This run uses the ASAP7 PDK with modified .lib files. The gates' delay, capacitance and power values were changed, so the results differ from those of the original ASAP7. The other PDK files (.lef, .gds, wire RC) are unchanged.

`src/rtl/lvds_rx_deserializer.sv`:
```
// lvds_rx_deserializer: aligns to the LVDS clock lane, deserializes 7:1 lanes, decodes RGB888 + sync and tracks pixel position.
`timescale 1ns/1ps
module lvds_rx_deserializer #(
   parameter int unsigned LOCK_COUNT    = 4,
   parameter int unsigned UNLOCK_MISSES = 2,
   parameter logic [6:0]  CK_PATTERN    = 7'b1100011
) (
   input  logic        clk_in,
   input  logic        rst_n,
   input  logic        ck_bit,
   input  logic        rx0_bit,
   input  logic        rx1_bit,
   input  logic        rx2_bit,
   input  logic        rx3_bit,
   output logic [7:0]  red,
   output logic [7:0]  green,
   output logic [7:0]  blue,
   output logic        hsync,
   output logic        vsync,
   output logic        de,
   output logic        pixel_valid,
   output logic        frame_start,
   output logic        rsvd_err,
   output logic        locked,
   output logic [10:0] px_x,
   output logic [9:0]  px_y
);
   typedef enum logic [1:0] {HUNT, VERIFY, LOCKED} state_t;
   state_t state, state_n;
   logic [6:0] ck_sr, l0, l1, l2, l3;
   logic [2:0] ph;
   logic [3:0] good, miss;
   logic prev_de, prev_vs, match, bnd, dec, drop;
   logic [7:0] r_w, g_w, b_w;
   assign match  = ck_sr == CK_PATTERN;
   assign bnd    = ph == 3'd6;
   assign locked = state == LOCKED;
   assign r_w = {l3[5], l3[6], l0[1], l0[2], l0[3], l0[4], l0[5], l0[6]};
   assign g_w = {l3[3], l3[4], l1[2], l1[3], l1[4], l1[5], l1[6], l0[0]};
   assign b_w = {l3[1], l3[2], l2[3], l2[4], l2[5], l2[6], l1[0], l1[1]};
   always_comb begin
      state_n = state;
      case (state)
         HUNT:    if (match) state_n = VERIFY;
         VERIFY:  if (bnd) state_n = !match ? HUNT : (good + 4'd1 == 4'(LOCK_COUNT)) ? LOCKED : VERIFY;
         LOCKED:  if (bnd && !match && miss + 4'd1 == 4'(UNLOCK_MISSES)) state_n = HUNT;
         default: state_n = HUNT;
      endcase
      dec  = state == LOCKED && bnd && match;
      drop = state == LOCKED && state_n == HUNT;
   end
   always_ff @(posedge clk_in or negedge rst_n) begin
      if (!rst_n) begin
         state <= HUNT;
         ph    <= 3'd0;
         good  <= 4'd0;
         miss  <= 4'd0;
         ck_sr <= 7'd0;
         l0    <= 7'd0;
         l1    <= 7'd0;
         l2    <= 7'd0;
         l3    <= 7'd0;
      end else begin
         state <= state_n;
         ck_sr <= {ck_bit, ck_sr[6:1]};
         l0    <= {rx0_bit, l0[6:1]};
         l1    <= {rx1_bit, l1[6:1]};
         l2    <= {rx2_bit, l2[6:1]};
         l3    <= {rx3_bit, l3[6:1]};
         // a HUNT match restarts the phase so the next boundary lands one full word later
         ph    <= ((state == HUNT && match) || bnd) ? 3'd0 : ph + 3'd1;
         if (state == HUNT) begin
            good <= 4'd0;
            miss <= 4'd0;
         end else if (bnd) begin
            good <= (state == VERIFY && match) ? good + 4'd1 : good;
            miss <= match ? 4'd0 : miss + 4'd1;
         end
      end
   end
   always_ff @(posedge clk_in or negedge rst_n) begin
      if (!rst_n) begin
         red         <= 8'd0;
         green       <= 8'd0;
         blue        <= 8'd0;
         hsync       <= 1'b0;
         vsync       <= 1'b0;
         de          <= 1'b0;
         pixel_valid <= 1'b0;
         frame_start <= 1'b0;
         rsvd_err    <= 1'b0;
         prev_de     <= 1'b0;
         prev_vs     <= 1'b0;
         px_x        <= 11'd0;
         px_y        <= 10'd0;
      end else begin
         pixel_valid <= dec;
         frame_start <= dec && l2[1] && !prev_vs;
         rsvd_err    <= dec && !l3[0];
         if (dec) begin
            red     <= r_w;
            green   <= g_w;
            blue    <= b_w;
            hsync   <= l2[2];
            vsync   <= l2[1];
            de      <= l2[0];
            prev_de <= l2[0];
            prev_vs <= l2[1];
            px_x    <= (l2[0] && !prev_de) ? 11'd0 : (&px_x) ? px_x : px_x + 11'd1;
            // a vsync-low word clears the line count even when de falls on the same word
            px_y    <= !l2[1] ? 10'd0 : (prev_de && !l2[0] && !(&px_y)) ? px_y + 10'd1 : px_y;
         end else if (drop) begin
            prev_de <= 1'b0;
            prev_vs <= 1'b0;
            px_x    <= 11'd0;
            px_y    <= 10'd0;
         end
      end
   end
endmodule

```
`config.mk`:
```
export PLATFORM = asap7
export DESIGN_NAME = lvds_rx_deserializer
export DESIGN_NICKNAME = d
export VERILOG_FILES = /design/src/rtl/lvds_rx_deserializer.sv
export SDC_FILE = /design/constraint.sdc
export NUM_CORES = 1
export LEC_CHECK = 0
export BC_NLDM_LIB_FILES = /design/modified/asap7sc7p5t_AO_RVT_FF_nldm_211120.lib /design/modified/asap7sc7p5t_INVBUF_RVT_FF_nldm_220122.lib /design/modified/asap7sc7p5t_OA_RVT_FF_nldm_211120.lib /design/modified/asap7sc7p5t_SIMPLE_RVT_FF_nldm_211120.lib /design/modified/asap7sc7p5t_SEQ_RVT_FF_nldm_220123.lib
export BUFFER_PORTS_ARGS = -buffer_cell BUFx2_ASAP7_75t_R
export CORE_MARGIN = 1.2
export CORE_UTILIZATION = 53
export CORNER = BC
export DETAILED_ROUTE_END_ITERATION = 16
export PLACE_DENSITY = 0.73
export SETUP_SLACK_MARGIN = 2.0
export SLEW_MARGIN = 10
export SYNTH_ARGS = -nofsm -noshare
export SYNTH_HDL_FRONTEND = slang
export SYNTH_SLANG_ARGS = --single-unit
```
`constraint.sdc`:
```
# times in ps, capacitances in fF
create_clock -name clk_in -period 295 [get_ports clk_in]
set_input_delay 0 -clock clk_in [delete_from_list [all_inputs] [get_ports clk_in]]
set_output_delay 0 -clock clk_in [all_outputs]
set_load 1 [all_outputs]
```
`asap7_excerpts/config.mk`:
```
# From asap7/config.mk (excerpt)
# A value set with ?= is a default, which the design's own settings replace.
export DONT_USE_CELLS          = *x1p*_ASAP7* *xp*_ASAP7*
export DONT_USE_CELLS          += SDF* ICG*
export MIN_ROUTING_LAYER       ?= M2
export MIN_CLK_ROUTING_LAYER   ?= M4
export MAX_ROUTING_LAYER       ?= M7
```
`asap7_excerpts/tech.lef`:
```
# From asap7/lef/asap7_tech_1x_201209.lef (excerpt)
LAYER M2
  TYPE ROUTING ;
  DIRECTION HORIZONTAL ;
  WIDTH 0.018 ;
  PITCH 0.045 0.036 ;
END M2
LAYER M3
  TYPE ROUTING ;
  DIRECTION VERTICAL ;
  PITCH 0.036 ;
  WIDTH 0.018 ;
END M3
LAYER M4
  TYPE ROUTING ;
  DIRECTION HORIZONTAL ;
  PITCH 0.048 ;
  WIDTH 0.024 ;
END M4
LAYER M5
  TYPE ROUTING ;
  DIRECTION VERTICAL ;
  PITCH 0.048 ;
  WIDTH 0.024 ;
END M5
LAYER M6
  TYPE ROUTING ;
  DIRECTION HORIZONTAL ;
  PITCH 0.064 ;
  WIDTH 0.032 ;
END M6
LAYER M7
  TYPE ROUTING ;
  DIRECTION VERTICAL ;
  PITCH 0.064 ;
  WIDTH 0.032 ;
  TYPE ROUTING ;
  DIRECTION VERTICAL ;
END M7
# From asap7/lef/asap7sc7p5t_28_R_1x_220121a.lef (excerpt)
SITE asap7sc7p5t
  CLASS CORE ;
  SIZE 0.054 BY 0.270 ;
END asap7sc7p5t
```
`asap7_excerpts/setRC.tcl`:
```
# From asap7/setRC.tcl (excerpt)
# Resistance in kohm and capacitance in fF, per um of wire. Final timing uses extracted values instead.
set_layer_rc -layer M2 -resistance 4.62311E-02 -capacitance 1.84542E-01
set_layer_rc -layer M3 -resistance 3.63251E-02 -capacitance 1.53955E-01
set_layer_rc -layer M4 -resistance 2.03083E-02 -capacitance 1.89434E-01
set_layer_rc -layer M5 -resistance 1.93005E-02 -capacitance 1.71593E-01
set_layer_rc -layer M6 -resistance 1.18619E-02 -capacitance 1.76146E-01
set_layer_rc -layer M7 -resistance 1.25311E-02 -capacitance 1.47030E-01
set_wire_rc -signal -resistance 3.23151E-02 -capacitance 1.73323E-01
set_wire_rc -clock -resistance 5.13971E-02 -capacitance 1.44549E-01
```
`asap7_excerpts/modified/cells.lib`:
```
/* modified .lib: these are not the original PDK's values */
/* Excerpt of the modified library that the flow read. It holds, for a selection of cell families,
   the type with the most instances after synthesis of the first run. It also covers part of the
   worst setup path after synthesis of the first run. Some of that path's arcs have their delay
   table, with only the index points near the path's slews and loads. Where several tables fit an
   arc's edges, the slowest sets its delay; tables that set no delay on this path are left out. The
   other tables are samples, cut to their first index points. All files have the units and
   conditions of the first. Other cells, attributes and tables are omitted. */
/* /design/modified/asap7sc7p5t_AO_RVT_FF_nldm_211120.lib (modified) */
library (asap7sc7p5t_AO_RVT_FF_nldm_211120) {
  delay_model : table_lookup;
  capacitive_load_unit (1,ff);
  leakage_power_unit : "1pW";
  time_unit : "1ps";
  voltage_unit : "1V";
  nom_voltage : 0.77;
  lu_table_template (delay_template_7x7_x1) {
    variable_1 : input_net_transition;
    variable_2 : total_output_net_capacitance;
  }
  cell (AO221x1_ASAP7_75t_R) {
    area : 0.1458;
    pin (Y) {
      direction : output;
      function : "(A1 * A2) + (B1 * B2) + (C)";
      max_capacitance : 46.08;
      timing () {
        related_pin : "C";
        timing_sense : positive_unate;
        timing_type : combinational;
        when : "(A1 * !A2 * !B1 * !B2)";
        cell_rise (delay_template_7x7_x1) {
          index_1 ("5, 10, 20");
          index_2 ("0.72, 1.44, 2.88");
          values ( \
            "10.6498, 12.4197, 15.5981", \
            "11.9382, 13.7051, 16.8829", \
            "14.1365, 15.8999, 19.0877" \
          );
        }
      }
    }
    pin (A1) {
      direction : input;
      capacitance : 0.561106;
    }
    pin (A2) {
      direction : input;
      capacitance : 0.524527;
    }
    pin (B1) {
      direction : input;
      capacitance : 0.610365;
    }
    pin (B2) {
      direction : input;
      capacitance : 0.575217;
    }
    pin (C) {
      direction : input;
      capacitance : 0.571821;
    }
  }
  cell (AOI21x1_ASAP7_75t_R) {
    area : 0.11664;
    leakage_power () {
      value : 79.1767;
    }
    pin (Y) {
      direction : output;
      function : "(!A1 * !B) + (!A2 * !B)";
      max_capacitance : 23.04;
    }
    pin (A1) {
      direction : input;
      capacitance : 1.32658;
    }
    pin (A2) {
      direction : input;
      capacitance : 1.16605;
    }
    pin (B) {
      direction : input;
      capacitance : 1.32853;
    }
  }
}
/* /design/modified/asap7sc7p5t_INVBUF_RVT_FF_nldm_220122.lib (modified) */
library (asap7sc7p5t_INVBUF_RVT_FF_nldm_211120) {
  lu_table_template (delay_template_7x7_x1) {
    variable_1 : input_net_transition;
    variable_2 : total_output_net_capacitance;
  }
  power_lut_template (power_template_7x7_x1) {
    variable_1 : input_transition_time;
    variable_2 : total_output_net_capacitance;
  }
  cell (BUFx2_ASAP7_75t_R) {
    area : 0.0729;
    pin (Y) {
      direction : output;
      function : "A";
      max_capacitance : 92.16;
      timing () {
        related_pin : "A";
        timing_sense : positive_unate;
        timing_type : combinational;
        cell_rise (delay_template_7x7_x1) {
          index_1 ("20, 40, 80");
          index_2 ("1.44, 2.88, 5.76");
          values ( \
            "20.8714, 23.6682, 28.6619", \
            "25.3976, 28.2845, 33.2947", \
            "31.2368, 34.2838, 39.4111" \
          );
        }
      }
    }
    pin (A) {
      direction : input;
      capacitance : 0.709762;
    }
  }
  cell (BUFx3_ASAP7_75t_R) {
    area : 0.08748;
    leakage_power () {
      value : 116.114;
    }
    pin (Y) {
      direction : output;
      function : "A";
      max_capacitance : 92.16;
      timing () {
        related_pin : "A";
        timing_sense : positive_unate;
        timing_type : combinational;
        cell_rise (delay_template_7x7_x1) {
          index_1 ("10, 20");
          index_2 ("2.88, 5.76, 11.52");
          values ( \
            "18.0287, 21.5506, 28.0252", \
            "21.3439, 24.8812, 31.3034" \
          );
        }
      }
    }
    pin (A) {
      direction : input;
      capacitance : 0.853021;
    }
  }
  cell (INVx1_ASAP7_75t_R) {
    area : 0.04374;
    leakage_power () {
      value : 24.136;
    }
    pin (Y) {
      direction : output;
      function : "!A";
      max_capacitance : 46.08;
      timing () {
        related_pin : "A";
        timing_sense : negative_unate;
        timing_type : combinational;
        cell_rise (delay_template_7x7_x1) {
          index_1 ("20, 40");
          index_2 ("0.72, 1.44, 2.88, 5.76");
          values ( \
            "8.94693, 11.9012, 16.5565, 24.3882", \
            "11.9301, 15.8478, 22.0839, 31.5269" \
          );
        }
      }
      internal_power () {
        related_pin : "A";
        rise_power (power_template_7x7_x1) {
          index_1 ("5, 10");
          index_2 ("0.72, 1.44");
          values ( \
            "0.220121, 0.226704", \
            "0.211939, 0.215901" \
          );
        }
      }
    }
    pin (A) {
      direction : input;
      capacitance : 0.738413;
    }
  }
}
/* /design/modified/asap7sc7p5t_OA_RVT_FF_nldm_211120.lib (modified) */
library (asap7sc7p5t_OA_RVT_FF_nldm_211120) {
  lu_table_template (delay_template_7x7_x1) {
    variable_1 : input_net_transition;
    variable_2 : total_output_net_capacitance;
  }
  power_lut_template (power_template_7x7_x1) {
    variable_1 : input_transition_time;
    variable_2 : total_output_net_capacitance;
  }
  cell (OA21x2_ASAP7_75t_R) {
    area : 0.10206;
    leakage_power () {
      value : 103.002;
    }
    pin (Y) {
      direction : output;
      function : "(A1 * B) + (A2 * B)";
      max_capacitance : 92.16;
      timing () {
        related_pin : "A1";
        timing_sense : positive_unate;
        timing_type : combinational;
        cell_rise (delay_template_7x7_x1) {
          index_1 ("5, 10");
          index_2 ("1.44, 2.88");
          values ( \
            "18.1471, 21.0833", \
            "19.8428, 22.7797" \
          );
        }
      }
      internal_power () {
        related_pin : "B";
        when : "(!A1 * A2)";
        rise_power (power_template_7x7_x1) {
          index_1 ("5, 10");
          index_2 ("1.44, 2.88, 5.76");
          values ( \
            "0.37587, 0.393264, 0.412648", \
            "0.365656, 0.381897, 0.40231" \
          );
        }
      }
    }
    pin (A1) {
      direction : input;
      capacitance : 0.754396;
    }
    pin (A2) {
      direction : input;
      capacitance : 0.791158;
    }
    pin (B) {
      direction : input;
      capacitance : 0.776312;
    }
  }
}
/* /design/modified/asap7sc7p5t_SIMPLE_RVT_FF_nldm_211120.lib (modified) */
library (asap7sc7p5t_SIMPLE_RVT_FF_nldm_250407) {
  lu_table_template (delay_template_7x7) {
    variable_1 : input_net_transition;
    variable_2 : total_output_net_capacitance;
  }
  cell (AND3x1_ASAP7_75t_R) {
    area : 0.08748;
    cell_leakage_power : 61.903;
    leakage_power () {
      value : 61.903;
    }
    pin (Y) {
      direction : output;
      function : "(A * B * C)";
      max_capacitance : 46.08;
      timing () {
        related_pin : "B";
        timing_sense : positive_unate;
        timing_type : combinational;
        cell_rise (delay_template_7x7) {
          index_1 ("10, 20, 40");
          index_2 ("0.72, 1.44, 2.88");
          values ( \
            "24.806, 28.4418, 34.6765", \
            "27.411, 31.067, 37.3142", \
            "31.1913, 34.946, 41.336" \
          );
        }
      }
    }
    pin (A) {
      direction : input;
      capacitance : 0.555324;
    }
    pin (B) {
      direction : input;
      capacitance : 0.52058;
    }
    pin (C) {
      direction : input;
      capacitance : 0.548604;
    }
  }
  cell (AND4x1_ASAP7_75t_R) {
    area : 0.10206;
    pin (Y) {
      direction : output;
      function : "(A * B * C * D)";
      max_capacitance : 46.08;
      timing () {
        related_pin : "A";
        timing_sense : positive_unate;
        timing_type : combinational;
        cell_rise (delay_template_7x7) {
          index_1 ("20, 40, 80");
          index_2 ("0.72, 1.44, 2.88");
          values ( \
            "31.8963, 35.9156, 42.659", \
            "37.1941, 41.2892, 48.2282", \
            "44.9658, 48.9968, 55.7964" \
          );
        }
      }
    }
    pin (A) {
      direction : input;
      capacitance : 0.558952;
    }
    pin (B) {
      direction : input;
      capacitance : 0.52178;
    }
    pin (C) {
      direction : input;
      capacitance : 0.520294;
    }
    pin (D) {
      direction : input;
      capacitance : 0.535548;
    }
  }
  cell (NAND2x1_ASAP7_75t_R) {
    area : 0.08748;
    cell_leakage_power : 46.7346;
    leakage_power () {
      value : 46.7346;
    }
    pin (Y) {
      direction : output;
      function : "(!A) + (!B)";
      max_capacitance : 46.08;
      timing () {
        related_pin : "A";
        timing_sense : negative_unate;
        timing_type : combinational;
        cell_rise (delay_template_7x7) {
          index_1 ("5, 10, 20");
          index_2 ("0.72, 1.44, 2.88");
          values ( \
            "6.1264, 7.70819, 10.7829", \
            "7.42124, 9.01248, 12.1082", \
            "9.7125, 11.6058, 14.8236" \
          );
        }
      }
    }
    pin (A) {
      direction : input;
      capacitance : 1.08977;
    }
    pin (B) {
      direction : input;
      capacitance : 1.09136;
    }
  }
  cell (NOR2x1_ASAP7_75t_R) {
    area : 0.08748;
    cell_leakage_power : 53.6713;
    leakage_power () {
      value : 53.6713;
    }
    pin (Y) {
      direction : output;
      function : "(!A * !B)";
      max_capacitance : 46.08;
      timing () {
        related_pin : "A";
        timing_sense : negative_unate;
        timing_type : combinational;
        cell_rise (delay_template_7x7) {
          index_1 ("5, 10");
          index_2 ("0.72, 1.44");
          values ( \
            "9.67885, 12.3736", \
            "11.4174, 14.1981" \
          );
        }
      }
    }
    pin (A) {
      direction : input;
      capacitance : 0.936918;
    }
    pin (B) {
      direction : input;
      capacitance : 0.949603;
    }
  }
  cell (OR3x1_ASAP7_75t_R) {
    area : 0.08748;
    cell_leakage_power : 57.5173;
    leakage_power () {
      value : 57.5173;
    }
    pin (Y) {
      direction : output;
      function : "(A) + (B) + (C)";
      max_capacitance : 46.08;
      timing () {
        related_pin : "A";
        timing_sense : positive_unate;
        timing_type : combinational;
        cell_rise (delay_template_7x7) {
          index_1 ("5, 10");
          index_2 ("0.72, 1.44");
          values ( \
            "12.9812, 15.6859", \
            "14.8099, 17.518" \
          );
        }
      }
    }
    pin (A) {
      direction : input;
      capacitance : 0.705991;
    }
    pin (B) {
      direction : input;
      capacitance : 0.662242;
    }
    pin (C) {
      direction : input;
      capacitance : 0.697969;
    }
  }
  cell (TIEHIx1_ASAP7_75t_R) {
    area : 0.04374;
    cell_leakage_power : 0.882143;
    leakage_power () {
      value : 0.882143;
    }
    pin (H) {
      direction : output;
      function : "1";
    }
  }
}
/* /design/modified/asap7sc7p5t_SEQ_RVT_FF_nldm_220123.lib (modified) */
library (asap7sc7p5t_SEQ_RVT_FF_nldm_220123) {
  lu_table_template (delay_template_7x7) {
    variable_1 : input_net_transition;
    variable_2 : total_output_net_capacitance;
  }
  power_lut_template (passive_power_template_7x1) {
    variable_1 : input_transition_time;
  }
  cell (DFFASRHQNx1_ASAP7_75t_R) {
    area : 0.37908;
    leakage_power () {
      value : 118.216;
    }
    pin (QN) {
      direction : output;
      function : "IQN";
      max_capacitance : 46.08;
      timing () {
        related_pin : "CLK";
        timing_sense : non_unate;
        timing_type : rising_edge;
        cell_fall (delay_template_7x7) {
          index_1 ("5, 10");
          index_2 ("2.88, 5.76");
          values ( \
            "41.1458, 49.6231", \
            "42.4992, 50.9739" \
          );
        }
      }
    }
    pin (CLK) {
      direction : input;
      capacitance : 0.613845;
      internal_power () {
        when : "(!D * !RESETN * !SETN * !QN)";
        rise_power (passive_power_template_7x1) {
          index_1 ("5, 10");
          values ( \
            "0.34788, 0.342846" \
          );
        }
      }
    }
    pin (D) {
      direction : input;
      capacitance : 0.760583;
    }
    pin (RESETN) {
      direction : input;
      capacitance : 0.979549;
    }
    pin (SETN) {
      direction : input;
      capacitance : 1.42064;
    }
    ff (IQN,IQNN) {
      clear : "!SETN";
      clocked_on : "CLK";
      next_state : "!D";
      preset : "!RESETN";
    }
  }
}
```
(results with the modified .lib)
== Word level (Yosys, flattened, before mapping) ==
Index checks and enable logic that the tools add are counted.

* Register bits after elaboration: 101
* Word-level logic and storage cells: 89
* Bits of input ports: 7
* Output and inout bits: 52

* Muxes and demuxes: 24
* Add/subtract/negate cells: 5
* Reduce and logical (&&, ||, !) cells: 30
* Equal/unequal tests: 8

{| class="wikitable"
|+ Operators with widths
! operator !! count
|-
| 2-to-1 mux 11 bit || 4
|-
| 2-to-1 mux 10 bit || 4
|-
| 2-to-1 mux 4 bit || 6
|-
| logical AND 1 bit || 13
|-
| adder 11 x 1 -> 11 bit, second input constant || 1
|-
| AND reduction 11 bit || 1
|-
| adder 10 x 1 -> 10 bit, second input constant || 1
|-
| 2-to-1 mux 2 bit || 5
|-
| AND reduction 10 bit || 1
|-
| adder 4 x 1 -> 4 bit, second input constant || 2
|-
| == test 7 bit, second input constant || 1
|-
| logical NOT 1 bit || 6
|-
| case mux 2 bit (3 select lines) || 1
|-
| AND reduction 2 bit || 3
|-
| nonzero test 2 bit || 3
|-
| == test 4 x 2 -> 1 bit, second input constant || 1
|-
| == test 4 x 3 -> 1 bit, second input constant || 1
|-
| logical NOT 2 bit || 2
|-
| adder 3 x 1 -> 3 bit, second input constant || 1
|-
| == test 3 bit, second input constant || 1
|-
| 2-to-1 mux 1 bit || 3
|-
| 2-to-1 mux 3 bit || 1
|-
| inequality test 3 x 2 -> 1 bit, second input constant || 1
|-
| inequality test 3 bit, second input constant || 1
|-
| 3 further kinds || 3
|}

== Depth between registers and ports, before layout ==
Gate-level depths: netlist of the first run.

* Depth in word-level cells: 10
* Gate-level depth with buffers: 8
* Gate-level depth less buffers: 6

== Worst setup path before layout of the first run ==
OpenSTA, ideal clock, no wires.

* Path kind: flip-flop to flip-flop
* From: register ph[1]
* To: register px_x[3]
* Setup slack: 53.1 ps
* Library setup time: 13.0 ps
* Clock period less this slack: 241.9 ps
* Cell stages (with the launch flop): 8
* Data arrival time: 228.9 ps
* Buffers on the path: 2
* Data required time: 282.0 ps
* Cells stage by stage: DFFASRHQNx1 > INVx1 > AND3x1 > BUFx3 > AND4x1 > BUFx2 > AND5x1 > AO221x1

* Word-level cells in the longest chain between the ends: 9
* Elaborated cells between the ends (all ways): 14

{| class="wikitable"
|+ RTL lines
! what !! RTL line !! RTL
|-
| start: declaration || 31 || <nowiki>logic [2:0] ph;</nowiki>
|-
| start signal: assignment || 71 || <nowiki>ph <= ((state == HUNT && match) || bnd) ? 3'd0 : ph + 3'd1;</nowiki>
|-
| == test 3 bit * || 36 || <nowiki>assign bnd = ph == 3'd6;</nowiki>
|-
| logical AND 1 bit (2 in a row) || 46 || <nowiki>LOCKED: if (bnd && !match && miss + 4'd1 == 4'(UNLOCK_MISSES)) state_n = HUNT;</nowiki>
|-
| 2-to-1 mux 2 bit || 46 ||
|-
| case mux 2 bit (3 select lines) || 43 || <nowiki>case (state)</nowiki>
|-
| logical NOT 2 bit || 50 || <nowiki>drop = state == LOCKED && state_n == HUNT;</nowiki>
|-
| logical AND 1 bit || 50 ||
|-
| nonzero test 2 bit (no line) || -- ||
|-
| AND reduction 2 bit (no line) || -- ||
|-
| end signal: assignment || 109 || <nowiki>px_x <= (l2[0] && !prev_de) ? 11'd0 : (&px_x) ? px_x : px_x + 11'd1;</nowiki>
|-
| end: declaration || 25 || <nowiki>output logic [10:0] px_x,</nowiki>
|}

Mark *: on every way between the ends. The rest lies on a longest branch, timed or not.
A chain may end at the register's enable or synchronous reset.

== Worst setup path after layout of the first run ==
* From: register ck_sr[2]
* To: register green[2]

* Word-level cells in the longest chain between the ends: 2

{| class="wikitable"
|+ RTL lines
! what !! RTL line !! RTL
|-
| start: declaration || 30 || <nowiki>logic [6:0] ck_sr, l0, l1, l2, l3;</nowiki>
|-
| start signal: assignment || 65 || <nowiki>ck_sr <= {ck_bit, ck_sr[6:1]};</nowiki>
|-
| == test 7 bit || 35 || <nowiki>assign match = ck_sr == CK_PATTERN;</nowiki>
|-
| logical AND 1 bit || 49 || <nowiki>dec = state == LOCKED && bnd && match;</nowiki>
|-
| end signal: assignment || 102 || <nowiki>green <= g_w;</nowiki>
|-
| end: declaration || 16 || <nowiki>output logic [7:0] green,</nowiki>
|}

Every way passes these cells.

== Cells and area after synthesis of the first run, for the excerpt's cell types ==
{| class="wikitable"
|+ Instances and area
! cell type !! count !! area of all instances (sq um)
|-
| DFFASRHQNx1 || 101 || 38.287
|-
| INVx1 || 98 || 4.287
|-
| OA21x2 || 35 || 3.572
|-
| NAND2x1 || 34 || 2.974
|-
| AND3x1 || 15 || 1.312
|-
| OR3x1 || 15 || 1.312
|-
| AOI21x1 || 13 || 1.516
|-
| AND4x1 || 11 || 1.123
|-
| BUFx3 || 9 || 0.787
|-
| AO221x1 || 6 || 0.875
|-
| NOR2x1 || 5 || 0.437
|-
| BUFx2 || 5 || 0.364
|-
| TIEHIx1 || 1 || 0.044
|-
| types not in the excerpt (22) || 85 || 9.419
|-
| total || 433 || 66.310
|}

== Cell delays on the worst setup path before layout of the first run ==
OpenSTA, ideal clock, no wires.

* Path kind: flip-flop to flip-flop
* Clock arrival at the launching flip-flop: 0.0 ps

{| class="wikitable"
|+ Arc by arc
! cell type !! timing arc !! transitions !! input slew (ps) !! load capacitance (fF) !! arc delay (ps) !! arrival at the output (ps)
|-
| DFFASRHQNx1 || CLK to QN || rise to fall || 0.0 || 3.43 || 41.4 || 41.4
|-
| INVx1 || A to Y || fall to rise || 25.9 || 1.56 || 13.5 || 54.9
|-
| AND3x1 || B to Y || rise to rise || 16.4 || 0.85 || 27.2 || 82.1
|-
| BUFx3 || A to Y || rise to rise || 14.1 || 6.99 || 24.3 || 106.4
|-
| AND4x1 || A to Y || rise to rise || 20.9 || 1.67 || 37.2 || 143.6
|-
| BUFx2 || A to Y || rise to rise || 23.2 || 5.27 || 28.5 || 172.2
|-
| AND5x1 || D to Y || rise to rise || 23.0 || 0.56 || 43.3 || 215.5
|-
| AO221x1 || C to Y || rise to rise || 16.2 || 0.76 || 13.4 || 228.9
|}

* Data arrival time: 228.9 ps
* Data required time: 282.0 ps
* Setup slack: 53.1 ps

(results with the modified .lib)
==> results of run 1 <==
-- report_power, final --
part | switching, mW | internal (mW) | leakage, nW
registers | 0.0213 | 0.365 | 6.68
logic | 0.0684 | 0.0456 | 21.9
clock network | 0.224 | 0.197 | 1.53
total | 0.314 | 0.608 | 30.1
-- final cells by class --
cell class | count | area share
Inverter | 102 | 0.0561
Multi-Input combinational cell | 215 | 0.275
Timing Repair Buffer | 91 | 0.0857
Clock inverter | 5 | 0.00952
Sequential cell | 101 | 0.472
Tap cell | 80 | 0.0287
Clock buffer | 11 | 0.0192
Tie cell | 101 | 0.0544
-- per-layer routing --
layer / track usage / share of wire
M7: 0 / 0
M6: 0 / 0
M5: 0.0251 / 0.031
M4: 0.0304 / 0.086
M3: 0.157 / 0.52
M2: 0.175 / 0.36
-- tightest hold or removal path, delay by kind of cell --
family	cells	cell delay [ps]
buf+inv	5	97
-- sequential cells by signal (all words and copies together), names as in the netlist --
| register | flops |
|---|---|
| px_x | 11 |
| px_y | 10 |
| blue | 8 |
| green | 8 |
| red | 8 |
| ck_sr | 7 |
| l0 | 7 |
| l1 | 7 |
| l2 | 7 |
| l3 | 7 |
| good | 4 |
| miss | 4 |
| ph | 3 |
| state | 2 |
| de | 1 |
| frame_start | 1 |
| hsync | 1 |
| pixel_valid | 1 |
| prev_de | 1 |
| prev_vs | 1 |
| rsvd_err | 1 |
| vsync | 1 |
-- synthesized netlist by cell type --
cell | count | share of area
OA211x2 | 14 | 0.025
DFFASRHQNx1 | 101 | 0.58
OR4x1 | 12 | 0.018
AND4x1 | 11 | 0.017
AO32x1 | 1 | 0.0018
AND3x1 | 15 | 0.020
TIEHIx1 | 1 | 0.00066
AO211x2 | 1 | 0.0035
AO221x1 | 6 | 0.013
AND3x2 | 1 | 0.0015
OA21x2 | 35 | 0.054
OR2x2 | 3 | 0.0040
OR3x2 | 1 | 0.0015
OR5x2 | 1 | 0.0020
OA22x2 | 2 | 0.0044
BUFx3 | 9 | 0.012
AND5x2 | 1 | 0.0044
AO22x1 | 3 | 0.0059
OR3x4 | 1 | 0.0020
OR3x1 | 15 | 0.020
NOR3x1 | 2 | 0.0048
OAI21x1 | 9 | 0.016
INVx3 | 2 | 0.0022
NAND2x1 | 34 | 0.045
AND2x2 | 13 | 0.017
AO21x1 | 6 | 0.0079
NOR2x1 | 5 | 0.0066
OR5x1 | 4 | 0.0070
BUFx2 | 5 | 0.0055
AOI21x1 | 13 | 0.023
INVx2 | 2 | 0.0018
INVx1 | 98 | 0.065
AND4x2 | 1 | 0.0018
NAND3x1 | 1 | 0.0024
AND5x1 | 4 | 0.0070
-- how the worst max path moves through the flow --
stage | start | to | slack, ps
4_1_cts | ck_sr[2] | green[2] | 24
6_report | ck_sr[2] | green[2] | 20
3_5_place_dp | ck_sr[2] | green[1] | 30
5_1_grt | ck_sr[2] | green[2] | 13
2_1_floorplan | ph[1] | px_x[3] | 53
3_3_place_gp | ck_sr[2] | green[1] | 33
-- cell families (layout without fill, tap and decap cells) --
kind of cell / after synthesis / count (layout) / share of synthesized area
compound gates: 90 / 90 / 0.154
buf+inv: 116 / 209 / 0.0860
other cells: 1 / 101 / 0.000660
simple gates: 125 / 125 / 0.182
flops: 101 / 101 / 0.577
==> flow_summary.json, run 1 <==
{
  "drive_above_1_share": 0.296,
  "num-fill-cells": 629,
  "cts_tree": "done",
  "fin_nets": 628,
  "cp_cell_sequence": "INVx3 > OR4x1 > OR4x1 > INVx3 > BUFx6f > OA21x2",
  "regArea_um2": 38.3,
  "clk_pin_slew_worst_paths_ps": 30,
  "slew_viol_final": 0,
  "grt_max_degree": 102,
  "cts_buffer_depth": 2,
  "die_w_um": 13.6,
  "worstSetupStartpointType": "flip-flop",
  "timing_worst_setup_path_type": "reg -> reg",
  "worst_slack_ps": 19.7,
  "critPathTopFamily": "simple AND/OR/NAND/NOR gates",
  "ant_nets": 0,
  "reg2reg_to": "green[2]",
  "cts_setup_buffers": 0,
  "drt_iter0_drc": 115,
  "wl_m4_um": 98,
  "slowest_delay_ps": 58,
  "worstSetupEndpointType": "flip-flop",
  "status": "finished clean",
  "dp_cells": 662,
  "via_per_inst": 6.30,
  "route.detailed.drc": 0,
  "via_count": 4445,
  "tightest_slew_ps": 242,
  "timing.final.crit_share": 0.933,
  "io_pins": 59,
  "slowest_stage": "OR4x1",
  "tns_ps": 0,
  "fp.dieH_um": 13.6,
  "diodes": 0,
  "period_needed_ps": 275,
  "track_usage": 0.0785,
  "layout_common_cells": "DFFASRHQNx1 (101), TIEHIx1 (101), INVx1 (98), BUFx2 (85), OA21x2 (35)",
  "finalInstanceArea_um2": 81.2,
  "critical_path_depth": 6,
  "avgSynthCellArea_um2": 0.153,
  "clock-sinks": 101,
  "dieArea_um2": 185,
  "rr_worst_depth": 6,
  "htree_levels": 3,
  "seq_area_frac_synth": 0.577,
  "path_buf_inv": 3,
  "core_area_um2": 120,
  "cp.arrival_ps": 328,
  "cts_hold_buf": 27,
  "cts_root_buf": "BUFx4",
  "dr_wl_m3_um": 592,
  "grt_pass1_wl_um": 1890,
  "setup_viol": 0,
  "synthCells": 433,
  "area_growth_pct": 22.4,
  "worst-endpoint-required_ps": 348,
  "r2r_start": "ck_sr[2]",
  "hpwl_um": 800,
  "rows": 40,
  "slew_headroom": 0.243,
  "powerDensity_nw_per_um2": 11400,
  "power.leakage_nw": 30.1,
  "instances_no_fill": 706,
  "reg2reg_slack_ps": 20,
  "drt-wirelength-per-cell_um": 1.62,
  "port_buffers": 58,
  "synth_cell_types": 35,
  "total_power_uw": 922,
  "worstPathMaxFanout": 20,
  "grt_pass1_vias": 4111,
  "cts_inserted_buffers": 9,
  "cts.repair.resized": 0,
  "dr.pass1.iters": 4,
  "grt-ovfl-total": 0,
  "post-route-util": 0.675,
  "m2Wirelength_um": 417,
  "multi_input_area_um2": 22.3,
  "clk-insertion-delay-late_ps": 66,
  "ys_ff_latch": 101,
  "gp_congestion": 0.571,
  "skew_ps": 6.14,
  "cap_violations": 0,
  "synth_area_um2": 66.3,
  "place_area_um2": 76.8,
  "peakVddDrop_mv": 7.42,
  "dp_slack_ps": 30.2,
  "ys.warnings.count": 1,
  "fmaxAchievable_mhz": 3630,
  "min-delay-path-class": "in -> async",
  "initial_core_util": 0.552,
  "hold_ws_ps": 5.97,
  "routed_wl_um": 1150,
  "hold_viol_final": 0,
  "rsz0062_at_grt": "no"
}
Note: power is estimated with default switching activity, not from simulation.
==> run 2, diff against run 1 <==
Settings changed: CORE_ASPECT_RATIO set to 1.25, PLACE_DENSITY 0.73 to 0.76.
Clock period 295 ps to 245 ps, I/O delays scaled along.
(results with the modified .lib)
==> run 2 against run 1 <==
Global-route usage is 0.53 points higher. Count of clock-buffer cells in the layout is 1 lower. Final cell count is 7.5% higher. Clock skew is 1.1 ps lower. Maximum frequency is 14% higher. Highest routed layer unchanged. Worst hold slack worse by 0.87 ps. Sequential share of layout area is 2.8 points lower. Sequential cell count stayed put. Non-clock buffer count is 40 higher.
==> flow_summary.json, run 2 (synthesized netlist as in run 1, its figures left out) <==
{
  "status": "finished clean",
  "grt_pass1_wl_um": 2040,
  "fmaxAchievable_mhz": 4140,
  "clk-insertion-delay-late_ps": 66,
  "grt_pass1_vias": 4434,
  "dr.pass1.iters": 4,
  "post-route-util": 0.715,
  "total_power_mw": 1.12,
  "diodes": 0,
  "largest_register_ffs": 11,
  "drt-wirelength-per-cell_um": 1.71,
  "timing.final.crit_share": 0.985,
  "fin_nets": 671,
  "dieArea_um2": 185,
  "cp_cell_sequence": "INVx3 > OR4x2 > OR4x1 > INVx3 > BUFx6f > BUFx12f > OA21x2",
  "hold_viol_final": 0,
  "power.leakage_nw": 35.2,
  "gp_congestion": 0.570,
  "route.detailed.drc": 0,
  "via_per_inst": 6.31,
  "slew_headroom": 0.644,
  "skew_ps": 4.99,
  "min-delay-path-class": "in -> async",
  "cts_buffer_depth": 2,
  "regMostFlops": "px_x",
  "via_count": 4789,
  "layout_common_cells": "DFFASRHQNx1 (101), TIEHIx1 (101), INVx1 (95), BUFx2 (87), OA21x2 (35)",
  "worstSetupEndpointType": "flip-flop",
  "cts_inserted_buffers": 9,
  "ant_nets": 0,
  "tightest_slew_ps": 114,
  "die_w_um": 12.4,
  "worst-endpoint-required_ps": 299,
  "period_needed_ps": 241,
  "dp_slack_ps": -5.03,
  "cpMostUsedCell": "INVx3",
  "hpwl_um": 899,
  "cp.arrival_ps": 296,
  "drt_iter0_drc": 83,
  "port_buffers": 58,
  "clk_pin_slew_worst_paths_ps": 32,
  "rsz0062_at_grt": "no",
  "routed_wl_um": 1300,
  "setup_viol": 0,
  "cts_root_buf": "BUFx4",
  "slowest_delay_ps": 49,
  "drive_above_1_share": 0.350,
  "area_growth_pct": 30.2,
  "reg2reg_slack_ps": 4,
  "cap_violations": 0,
  "largestRegisters": "px_x (11), px_y (10)",
  "fp.dieH_um": 14.9,
  "multi_input_area_um2": 22.9,
  "grt-ovfl-total": 0,
  "io_pins": 59,
  "regArea_um2": 38.3,
  "track_usage": 0.0838,
  "path_buf_inv": 4,
  "clock-sinks": 101,
  "powerDensity_nw_per_um2": 12900,
  "worstSetupStartpointType": "flip-flop",
  "timing_worst_setup_path_type": "reg -> reg",
  "peakVddDrop_mv": 5.07,
  "core_area_um2": 121,
  "initial_core_util": 0.549,
  "cts_tree": "done",
  "slew_viol_final": 0,
  "slowest_stage": "OR4x2",
  "htree_levels": 3,
  "worstPathMaxFanout": 10,
  "critPathTopFamily": "simple AND/OR/NAND/NOR gates",
  "rows": 45,
  "grt_max_degree": 32,
  "num-fill-cells": 594,
  "worst_slack_ps": 3.58
}
-- run 2: changes by cell type in the layout (fill, tap and decap cells not counted), moves of 2 or more --
cell          previous run  this run
BUFx12f                  0         2
BUFx16f                  2         0
BUFx2                   85        87
BUFx3                    2        34
BUFx6f                   4         7
CKINVDCx6p67             1         3
INVx1                   98        95
INVx2                    2         5
OR3x2                    1         3
-- run 2: path summary, 6_finish.rpt --
kind,from,endpoint,cells past startpoint
max in group asynchronous,rst_n,l1[5],5
hold / removal,rst_n,l1[2],5
hold reg to reg,ck_sr[4],ck_sr[3],1
setup / recovery,ck_sr[2],blue[3],7
min in group clk_in,rx2_bit,l2[6],6
setup reg to reg,ck_sr[2],blue[3],7
-- run 2: repair_timing --
item | in CTS | in global routing
setup buffers | 1 | 8
hold buffers | 29 | 0
gates resized for setup | 2 | 18
endpoints found under the setup margin | 25 | 34
pin swaps | 3 | 9
hold endpoints to repair | 60 | 0
cloned | 1 | 6
-- run 2: power breakdown --
group | switching, mW | leakage, nW | internal [mW]
Sequential | 0.0254 | 6.68 | 0.439
Clock | 0.270 | 1.23 | 0.186
Combinational | 0.102 | 27.3 | 0.0938
Total | 0.398 | 35.2 | 0.720
-- run 2: final cells by class --
cell class / instances / share of cell area
Tap cell: 90 / 0.0304
Multi-Input combinational cell: 218 / 0.266
Sequential cell: 101 / 0.444
Inverter: 102 / 0.0532
Clock buffer: 10 / 0.0133
Tie cell: 101 / 0.0512
Clock inverter: 6 / 0.0154
Timing Repair Buffer: 131 / 0.127
-- run 2: metrics by stage --
stage | hold WS [ps] | area [um2] | cells | setup TNS, ps
2_1_floorplan | -14.9 | 70.7 | 533 | 0
3_3_place_gp | 4.94 | 79.3 | 698 | 0
3_5_place_dp | 5.05 | 79.3 | 698 | -8.91
4_1_cts | 3.25 | 84.2 | 745 | 0
5_1_grt | 3.59 | 86.3 | 759 | 0
6_report | 5.10 | 86.3 | 759 | 0
-- run 2: worst min-delay path, stage by stage --
cell,delay [ps]
BUFx2,12
BUFx2,15
BUFx2,15
BUFx3,19
BUFx6f,31
-- run 2: metal layers --
layer  up-vias  part of all wire  GRT usage  wire length, um
M1        1793                 -          -                -
M2        2673              0.33      0.169              431
M3         283              0.55      0.182              712
M4          40             0.089     0.0251              115
M5           0             0.030     0.0313               39
M6           0                 0          0                0
M7           -                 0          0                0
